--- src/rtl/coin_pulse_driver.sv ---
// coin_pulse_driver: turns a "return N coins" request into N timed actuator pulses
module coin_pulse_driver #(
  parameter int ON_CYCLES  = 12_500_000,
  parameter int OFF_CYCLES = 12_500_000,
  parameter int CNT_W      = 4
) (
  input  logic             clk_in,
  input  logic             rst_n,
  input  logic             start,
  input  logic [CNT_W-1:0] count,
  output logic             ready,
  output logic             busy,
  output logic             pulse_out,
  output logic [CNT_W-1:0] remaining,
  output logic             done
);
  localparam int MAX_C = ON_CYCLES > OFF_CYCLES ? ON_CYCLES : OFF_CYCLES;
  localparam int TW = $clog2(MAX_C + 1);
  localparam logic [TW-1:0] ON_LD = TW'(ON_CYCLES - 1);
  localparam logic [TW-1:0] OFF_LD = TW'(OFF_CYCLES - 1);
  typedef enum logic [1:0] {IDLE, ON, OFF, DONE} state_t;
  state_t state;
  logic [TW-1:0] timer;
  assign ready = state == IDLE;
  assign busy = state == ON || state == OFF;
  assign done = state == DONE;
  always_ff @(posedge clk_in or negedge rst_n)
    if (!rst_n) begin
      state <= IDLE;
      timer <= '0;
      remaining <= '0;
      pulse_out <= 1'b0;
    end else
      case (state)
        IDLE:
          if (start) begin
            state <= count != '0 ? ON : DONE;
            pulse_out <= count != '0;
            remaining <= count;
            timer <= ON_LD;
          end
        ON:
          if (timer == '0) begin
            state <= OFF;
            pulse_out <= 1'b0;
            remaining <= remaining - 1'b1;
            timer <= OFF_LD;
          end else
            timer <= timer - 1'b1;
        OFF:
          if (timer == '0) begin
            state <= remaining != '0 ? ON : DONE;
            pulse_out <= remaining != '0;
            timer <= ON_LD;
          end else
            timer <= timer - 1'b1;
        DONE: state <= IDLE;
      endcase
endmodule

--- config.mk ---
export PLATFORM = asap7
export DESIGN_NAME = coin_pulse_driver
export DESIGN_NICKNAME = d
export VERILOG_FILES = /design/src/rtl/coin_pulse_driver.sv
export SDC_FILE = /design/constraint.sdc
export NUM_CORES = 1
export LEC_CHECK = 0
export BUFFER_PORTS_ARGS = -buffer_cell BUFx2_ASAP7_75t_R
export CAP_MARGIN = 10
export CORE_UTILIZATION = 65
export CORNER = BC
export CTS_CLUSTER_DIAMETER = 8
export DETAILED_ROUTE_END_ITERATION = 12
export PLACE_DENSITY_LB_ADDON = 0.1
export SYNTH_ARGS = -nofsm -noshare
export SYNTH_HDL_FRONTEND = slang
export SYNTH_SLANG_ARGS = --single-unit
--- constraint.sdc ---
# times in ps, capacitances in fF
create_clock -name clk_in -period 330 [get_ports clk_in]
set_input_delay 49.5 -clock clk_in [delete_from_list [all_inputs] [get_ports clk_in]]
set_output_delay 49.5 -clock clk_in [all_outputs]
set_load 1 [all_outputs]
=== Yosys cells after proc, flatten, opt, wreduce, memory -nomap -nowiden ===
Index checks and enable logic that the tools add are counted.

* Input port bits: 7
* RAM bits: 0
* Bits in latches: 0
* Bits in read-only memories: 0
* Output and inout port bits: 8
* Logic and storage cells: 41
* Memories kept: 0
* Register bits after elaboration: 31

* Muxes and demuxes: 16
* $add $sub $neg: 2
* Div/mod/pow operators: 0
* Shift operators: 0
* Reduce and logical (&&, ||, !) cells: 13
* Bitwise operators: 0
* Magnitude comparators: 0
* Eq/ne operators: 6
* Multiply operators: 0

{| class="wikitable"
|+ Operators with widths
! operator !! count
|-
| $mux 24 || 2
|-
| $pmux 24 s2 || 1
|-
| $logic_not 24->1 || 1
|-
| $sub 24x1->24 const B || 1
|-
| $mux 2 || 5
|-
| $mux 4 || 2
|-
| $pmux 2 s4 || 1
|-
| $pmux 4 s2 || 1
|-
| $reduce_bool 4->1 || 2
|-
| $reduce_and 3->1 || 2
|-
| $eq 2x2->1 const B || 2
|-
| $ne 2x1->1 const B || 2
|-
| $reduce_and 4->1 || 1
|-
| $reduce_bool 2->1 || 2
|-
| $sub 4x1->4 const B || 1
|-
| $mux 1 || 3
|-
| $pmux 1 s3 || 1
|-
| $reduce_bool 3->1 || 1
|-
| $eq 2x1->1 const B || 1
|-
| $logic_not 2->1 || 1
|-
| $ne 2x2->1 const B || 1
|-
| $reduce_and 2->1 || 1
|-
| $reduce_or 2->1 || 1
|-
| $logic_or 1x1->1 || 1
|}

=== Logic depth before layout (Yosys ltp) ===
Gate-level depths: netlist of the first run.

* Depth after elaboration: 4
* Depth in mapped cells: 7
* Gate-level depth less buffers: 5

=== Worst setup path after synthesis of the first run ===
No wires, ideal clock.

* Path kind: register -> register
* From: reg timer[1]
* To: reg timer[18]
* Required time: 315.4 ps
* Library setup time: 14.6 ps
* Stages on the path, launching flop included: 7
* Slack: 120.3 ps
* Clock period less this slack: 209.7 ps
* Arrival time: 195.2 ps
* Buffers on the path: 1
* Path through: DFFASRHQNx1 -> AND5x2 -> AND4x2 -> BUFx6f -> AND4x1 -> OA211x2 -> OR2x2

* Longest elaborated chain between the ends: 3
* Elaborated cells between the ends (all ways): 4
* Classes of those cells: add/sub (1); mux (2); reduce/logical (1)

{| class="wikitable"
|+ Ends and longest elaborated chain
! element !! RTL line !! source
|-
| start: declaration || 23 || <nowiki>logic [TW-1:0] timer;</nowiki>
|-
| start signal: assignment || 49 || <nowiki>timer <= timer - 1'b1;</nowiki>
|-
| start signal: assignment || 56 || <nowiki>timer <= timer - 1'b1;</nowiki>
|-
| $sub 24x1->24 / $logic_not 24->1 (equally long branches) || -- ||
|-
| $mux 24 (*) || 43, 51 ||
|-
| $pmux 24 s2 (*) || 34 || <nowiki>case (state)</nowiki>
|}

Every way passes the cells marked *; elsewhere a longest branch is shown, timed or not.
A chain may end at the register's enable or synchronous reset.

=== Worst setup path after layout of the first run ===
* From: reg state[1]
* To: out busy

* Longest elaborated chain between the ends: 2
* Elaborated cells between the ends (all ways): 3
* Classes of those cells: eq/ne (2); reduce/logical (1)

{| class="wikitable"
|+ Ends and longest elaborated chain
! element !! RTL line !! source
|-
| start: declaration || 22 || <nowiki>state_t state;</nowiki>
|-
| start signal: assignment || 37 || <nowiki>state <= count != '0 ? ON : DONE;</nowiki>
|-
| start signal: assignment || 52 || <nowiki>state <= remaining != '0 ? ON : DONE;</nowiki>
|-
| $eq 2x1->1 / $eq 2x2->1 (equally long branches) || 25 || <nowiki>assign busy = state == ON || state == OFF;</nowiki>
|-
| $logic_or 1x1->1 (*) || 25 ||
|-
| end: declaration || 12 || <nowiki>output logic busy,</nowiki>
|}

Marked as above.

==> reports/results.md, run 1 <==
• **DR pass1 iterations** 2
• **die height** 8.547 µm
• **Post-route DRC** 0
• **setup repair after global routing missed its margin** no
• **final HPWL from detailed placement** 359 µm
• **M3 Track Usage GR** 18.67%
• **share of the synthesized netlist area taken by xor and xnor gates** 8.634%
• **Combinational Power Share** 4.4%
• **overall power** 0.2123 mW
• **Yosys Warn Count** 1
• **worst slew margin relative to its limit** 69.21%
• **final setup vio count** 0
• **worst-path fanout max** 12
• **worst hold path class** input pin to register
• **biggest cell delay along the critical path** 73 ps
• **FMAX** 4109 MHz
• **Worst Path Class, Setup** register to primary output
• **post-route worst hold slack** 25.64 ps
• **area share of and/or/nand/nor cells after synthesis** 26.11%
• **number of top-level design ports** 15
• **dominant combinational cell family by area after synthesis** simple AND/OR/NAND/NOR gates
• **total inserted antenna cells** 0
• **starting density of the core** 69.24%
• **number of port buffers** 14
• **switching power total** 0.05462 mW
• **reg-to-reg setup timing slack** 91 ps
• **Gate Count Post-Synth** 190
• **sum of negative setup slack** 0 ps
• **Max Clock Skew** 3.493 ps
• **total internal power** 0.1577 mW
• **Placement Cell Area** 30.69 µm²
• **area of the core** 40.24 µm²
• **vias in the first global route** 1,715
• **grt M4 use** 2.069%
• **overflow left after global routing** 0
• **Finished Core Util** 78.12%
• **most frequent cells in the layout** 31 x DFFASRHQNx1_ASAP7_75t_R, 31 x TIEHIx1_ASAP7_75t_R, 21 x BUFx2_ASAP7_75t_R
• **number of distinct library cells after synthesis** 29
• **global router's overall resource usage** 8.692%
• **final estimated routing congestion in global placement** 0.5094
• **combined area of the multi-input logic cells** 14.29 µm²
• **register cell area after layout** 11.75 µm²
• **CTS tree** done
• **FF+latch count, synth** 31
• **insertion delay of the later-clocked pin in the worst-skew pair** 37 ps
• **static leakage power** 18.67 nW
• **buffer and inverter count on the worst path** 2
• **quantity of hold-fixing buffers added after cts** 0
• **synthesized-area fraction occupied by ao, oa, aoi and oai cells** 16.54%
• **Cell Chain, Critical Path** XNOR2x2 > INVx2 > BUFx2
• **wire length of the first global-routing pass** 777 µm
• **clock buffers created by TritonCTS** 5
• **power density over the cells** 6755 nW/µm²
• **crit path time final** 243.3 ps
• **fraction of power consumed by the clock network** 44.9%
• **number of maximum-capacitance violations** 0
• **level count of the clock H-tree** 2
• **Layout Cell Area excl Fill** 31.43 µm²
• **Via Count** 1,934
• **Max VDD drop** 0.002706 V
• **post-route ant nets** 0
• **critical path launch point type** register
• **sequential fraction of design power** 50.6%
• **Critical Path Sink Type** primary output
• **share of cells above drive strength 1** 33.19%
• **synthesized area per cell** 0.1466 µm²
• **buffers inserted during post-CTS setup optimization** 0
• **status** finished, final reports clean
• **number of clock sinks** 31
• **Area Overhead vs Synth** 12.82%
• **clk buf depth** 2
• **clock transition at the registers of the reported paths** 22 ps
• **number of cells upsized or downsized after cts** 0
• **Die X-Extent** 8.547 µm
• **total number of nets in the final design** 241
• **GR Layer Usage M2** 18.92%
• **cell at the root of the clock tree** BUFx2_ASAP7_75t_R
• **period utilisation layout** 73.74%
• **WP data required** 281 ps
• **mean number of vias per cell** 6.883
• **switching power as a share of total power** 25.72%
• **sequential fraction of the synthesis area** 42.18%
• **arrival time reported for the critical path endpoint** 194 ps
• **WL per Instance** 1.744 µm
• **family with the most delay on the worst path** flip-flops
• **drt first-iter violations** 44
• **Layout fillers** 198
• **maximum number of pins on one net before global-route repair** 32
• **Routed WL** 490 µm
• **Final Hold Fails** 0
• **combined area of all synthesized cells** 27.86 µm²
• **std cell rows** 23
• **Adder-Cell Fraction of Synth Area** 0%
• **Max Transition Viols Final** 0
• **pin slew with the least headroom to its limit** 98.52 ps
• **floorplan die area** 73.05 µm²
• **Crit-path slowest cell** DFFASRHQNx1_ASAP7_75t_R
• **GRT Max-Usage Layer** M2
-- metrics by stage --
step / worst slack (ps) / cells
finish: 86.66 / 281
global route: 80.66 / 281
CTS: 88.24 / 281
detailed placement: 94.84 / 273
global placement: 99.07 / 273
floorplan: 120.3 / 220
-- cells in the mapped netlist --
master | number | area share, %
AND2x2_ASAP7_75t_R | 4 | 1.3
AND3x1_ASAP7_75t_R | 19 | 6.0
AND4x1_ASAP7_75t_R | 6 | 2.2
AND4x2_ASAP7_75t_R | 8 | 3.3
AND5x1_ASAP7_75t_R | 6 | 2.5
AND5x2_ASAP7_75t_R | 1 | 1.0
AO21x1_ASAP7_75t_R | 11 | 3.5
AO31x2_ASAP7_75t_R | 2 | 1.7
AO32x1_ASAP7_75t_R | 1 | 0.42
AOI21x1_ASAP7_75t_R | 5 | 2.1
AOI22x1_ASAP7_75t_R | 2 | 1.0
BUFx2_ASAP7_75t_R | 2 | 0.52
BUFx4f_ASAP7_75t_R | 1 | 0.42
BUFx6f_ASAP7_75t_R | 4 | 2.1
DFFASRHQNx1_ASAP7_75t_R | 31 | 42
INVx1_ASAP7_75t_R | 20 | 3.1
INVx2_ASAP7_75t_R | 1 | 0.21
NAND2x1_ASAP7_75t_R | 6 | 1.9
NOR2x1_ASAP7_75t_R | 6 | 1.9
OA211x2_ASAP7_75t_R | 5 | 2.1
OA21x2_ASAP7_75t_R | 6 | 2.2
OAI21x1_ASAP7_75t_R | 6 | 2.5
OAI22x1_ASAP7_75t_R | 2 | 1.0
OR2x2_ASAP7_75t_R | 14 | 4.4
OR3x1_ASAP7_75t_R | 4 | 1.3
OR4x1_ASAP7_75t_R | 1 | 0.37
TIEHIx1_ASAP7_75t_R | 1 | 0.16
XNOR2x2_ASAP7_75t_R | 12 | 6.9
XOR2x2_ASAP7_75t_R | 3 | 1.7
-- kinds of logic (layout without fill, tap and decap cells) --
kind of cell	count (synthesis)	in the layout
flops	31	31
compound gates	40	40
buf+inv	28	43
xor+xnor	15	15
other cells	1	31
simple gates	75	75
-- tightest hold or removal path, delay by kind of cell --
kind / cells / cell delay [ps]
compound gates: 2 / 15
buf+inv: 1 / 12
-- power by group through the flow --
| stage | sequential (mW) | clock [mW] | combinational, mW |
|---|---|---|---|
| 2_1_floorplan | 0.111 | 0 | 0.00439 |
| 3_3_place_gp | 0.111 | 0 | 0.00910 |
| 3_5_place_dp | 0.111 | 0 | 0.00920 |
| 4_1_cts | 0.108 | 0.0959 | 0.00921 |
| 5_1_grt | 0.107 | 0.0996 | 0.0100 |
| 6_report | 0.107 | 0.0954 | 0.00944 |
-- metal layers --
layer / wire (µm) / vias to the layer above
M1: - / 724
M2: 162 / 1055
M3: 255 / 138
M4: 51 / 17
M5: 20 / 0
M6: 0 / 0
M7: 0 / -
-- sequential cells by signal (all words and copies together) (netlist names) --
name / cells
pulse_out: 1
remaining: 4
state: 2
timer: 24
-- final cells by class --
| class | count | area share (%) |
|---|---|---|
| timing repair buffer | 14 | 3.247 |
| tap | 46 | 4.267 |
| clock buffer | 8 | 2.365 |
| tie | 31 | 4.314 |
| multi-input combinational | 130 | 45.45 |
| inverter | 21 | 2.968 |
| sequential | 31 | 37.38 |
-- final timing paths --
check,startpoint,endpoint,cells after the start
hold / removal,count[1],remaining[1],3
setup reg to reg,timer[0],pulse_out,5
min in group asynchronous,rst_n,timer[12],1
hold reg to reg,timer[7],timer[7],1
setup / recovery,state[1],busy,3
max in group asynchronous,rst_n,timer[3],1
No activity file was read; power rests on OpenSTA's default activity.
==> run 2: changes to the inputs <==
CORE_UTILIZATION = 60   (was 65)
clock period = 225 ps   (was 330 ps; I/O delays follow)
==> reports/results.md, run 2 (synthesis gave the netlist of run 1 again) <==
• **top flop regs** timer (24), remaining (4), state (2), unchanged
• **arrival time reported for the critical path endpoint** 241 ps, was 194 ps
• **power density over the cells** 9753 nW/µm², was 6755 nW/µm²
• **die height** 8.814 µm, was 8.547 µm
• **level count of the clock H-tree** 2, unchanged
• **Most flops, register** timer, unchanged
• **std cell rows** 24, was 23
• **crit path time final** 217.3 ps
• **floorplan die area** 77.69 µm², was 73.05 µm²
• **overall power** 0.3194 mW, was 0.2123 mW
• **critical path launch point type** register, unchanged
• **buffer and inverter count on the worst path** 0, was 2
• **sum of negative setup slack** 0 ps, unchanged
• **Max Transition Viols Final** 0, unchanged
• **pin slew with the least headroom to its limit** 96.12 ps, was 98.52 ps
• **DR pass1 iterations** 3, was 2
• **final HPWL from detailed placement** 347.6 µm, was 359 µm
• **WP data required** 249 ps, was 281 ps
• **Finished Layout Cells** 296, was 281
• **Die X-Extent** 8.814 µm, was 8.547 µm
• **Cell Chain, Critical Path** AND5x2 > AND4x2 > AND4x2 > AO21x1 > OA21x2, was XNOR2x2 > INVx2 > BUFx2
• **number of cells upsized or downsized after cts** 0, unchanged
• **period utilisation layout** 96.57%
• **total number of nets in the final design** 255, was 241
• **setup repair after global routing missed its margin** no, unchanged
• **overflow left after global routing** 0, unchanged
• **maximum number of pins on one net before global-route repair** 32, unchanged
• **status** finished, final reports clean, unchanged
• **WL per Instance** 1.591 µm, was 1.744 µm
• **mean number of vias per cell** 6.544, was 6.883
• **Routed WL** 471 µm, was 490 µm
• **instance count after placement with tap cells included** 288, was 273
• **worst slew margin relative to its limit** 69.96%, was 69.21%
• **Via Count** 1,937, was 1,934
• **total inserted antenna cells** 0, unchanged
• **pre-CTS setup slack** 12.40 ps, was 94.84 ps
• **clock buffers created by TritonCTS** 5, unchanged
• **family with the most delay on the worst path** simple AND/OR/NAND/NOR gates, was flip-flops
• **Worst Path Class, Setup** register to register, was register to primary output
• **number of port buffers** 14, unchanged
• **Final Hold Fails** 0, unchanged
• **flip-flop count of the largest register after layout** 24, unchanged
• **Critical Path Sink Type** register, was primary output
• **minimum setup slack in the final design** 7.706 ps, was 86.66 ps
• **cell at the root of the clock tree** BUFx2_ASAP7_75t_R, unchanged
• **final estimated routing congestion in global placement** 0.5154, was 0.5094
• **Max VDD drop** 0.003118 V, was 0.002706 V
• **share of cells above drive strength 1** 36.69%, was 33.19%
• **most frequent cells in the layout** 31 x DFFASRHQNx1_ASAP7_75t_R, 31 x TIEHIx1_ASAP7_75t_R, 20 x INVx1_ASAP7_75t_R, was 31 x DFFASRHQNx1_ASAP7_75t_R, 31 x TIEHIx1_ASAP7_75t_R, 21 x BUFx2_ASAP7_75t_R
• **number of top-level design ports** 15, unchanged
• **clk buf depth** 2, unchanged
• **Area Overhead vs Synth** 17.53%, was 12.82%
• **vias in the first global route** 1,793, was 1,715
• **static leakage power** 20.35 nW, was 18.67 nW
• **reg-to-reg setup timing slack** 8 ps, was 91 ps
• **final setup vio count** 0, unchanged
• **insertion delay of the later-clocked pin in the worst-skew pair** 37 ps, about the same
• **number of maximum-capacitance violations** 0, unchanged
• **Crit path top cell by count** AND4x2_ASAP7_75t_R
• **starting density of the core** 63.70%, was 69.24%
• **post-route ant nets** 0, unchanged
• **biggest cell delay along the critical path** 51 ps, was 73 ps
• **number of clock sinks** 31, unchanged
• **CTS tree** done, unchanged
• **Crit-path slowest cell** DFFASRHQNx1_ASAP7_75t_R, unchanged
• **area of the core** 43.74 µm², was 40.24 µm²
• **drt first-iter violations** 41, was 44
• **FMAX** 4602 MHz
• **worst hold path class** input pin to register, unchanged
• **Max Clock Skew** 2.816 ps, was 3.493 ps
• **wire length of the first global-routing pass** 800 µm, was 777 µm
• **Post-route DRC** 0, unchanged
• **clock transition at the registers of the reported paths** 21 ps, was 22 ps
• **global router's overall resource usage** 7.941%, was 8.692%
• **worst-path fanout max** 12, unchanged
## run 2: changes by cell type in the layout (fill, tap and decap cells not counted), sizes merged
cell,delta
BUF,+13
## run 2: cell type report
type / count / area [µm²]
Sequential cell: 31 / 11.75
Timing Repair Buffer: 28 / 2.245
Multi-Input combinational cell: 130 / 14.29
Fill cell: 226 / 10.99
Clock buffer: 7 / 0.7727
Inverter: 21 / 0.9331
Tie cell: 31 / 1.356
Tap cell: 48 / 1.400
## run 2: power by group
part	leakage [nW]	switching, mW	internal (mW)
combinational	16.0	0.0109	0.00272
clock	0.598	0.0684	0.0796
sequential	3.77	0	0.158
total	20.3	0.0793	0.240
## run 2: worst reg2reg max path: stages (launching register included)
cell,delay [ps]
DFFASRHQNx1_ASAP7_75t_R,51
AND5x2_ASAP7_75t_R,38
AND4x2_ASAP7_75t_R,44
AND4x2_ASAP7_75t_R,35
AO21x1_ASAP7_75t_R,20
OA21x2_ASAP7_75t_R,17
## run 2: repair_timing
action                     in CTS  in global routing
hold buffers                    0                  0
setup endpoints to repair       1                  0
setup buffers                   1                  0
## run 2: layer usage
layer | up-vias | wire length [µm] | GRT usage, %
M5 | 0 | 15 | 2.060
M2 | 1031 | 170 | 18.49
M3 | 139 | 236 | 15.98
M4 | 16 | 48 | 2.129
M6 | 0 | 0 | 0
M1 | 751 | - | -
M7 | - | 0 | 0
## run 2: final timing paths
kind / endpoint / startpoint / depth (start not counted)
max: pulse_out / timer[3] / 5
max reg2reg: pulse_out / timer[3] / 5
max in group asynchronous: timer[0] / rst_n / 1
min reg2reg: timer[7] / timer[7] / 1
min: remaining[1] / count[1] / 3
min in group asynchronous: timer[12] / rst_n / 1
## run 2: per-stage QoR
step | hold WS, ps | util [%] | cell area (µm²)
floorplan | 16.85 | - | 29.17
global route | 8.877 | 74.87 | 32.75
finish | 10.23 | 74.87 | 32.75
detailed placement | 41.87 | 72.90 | 31.89
CTS | 9.968 | 74.87 | 32.75
global placement | 41.89 | 72.90 | 31.89
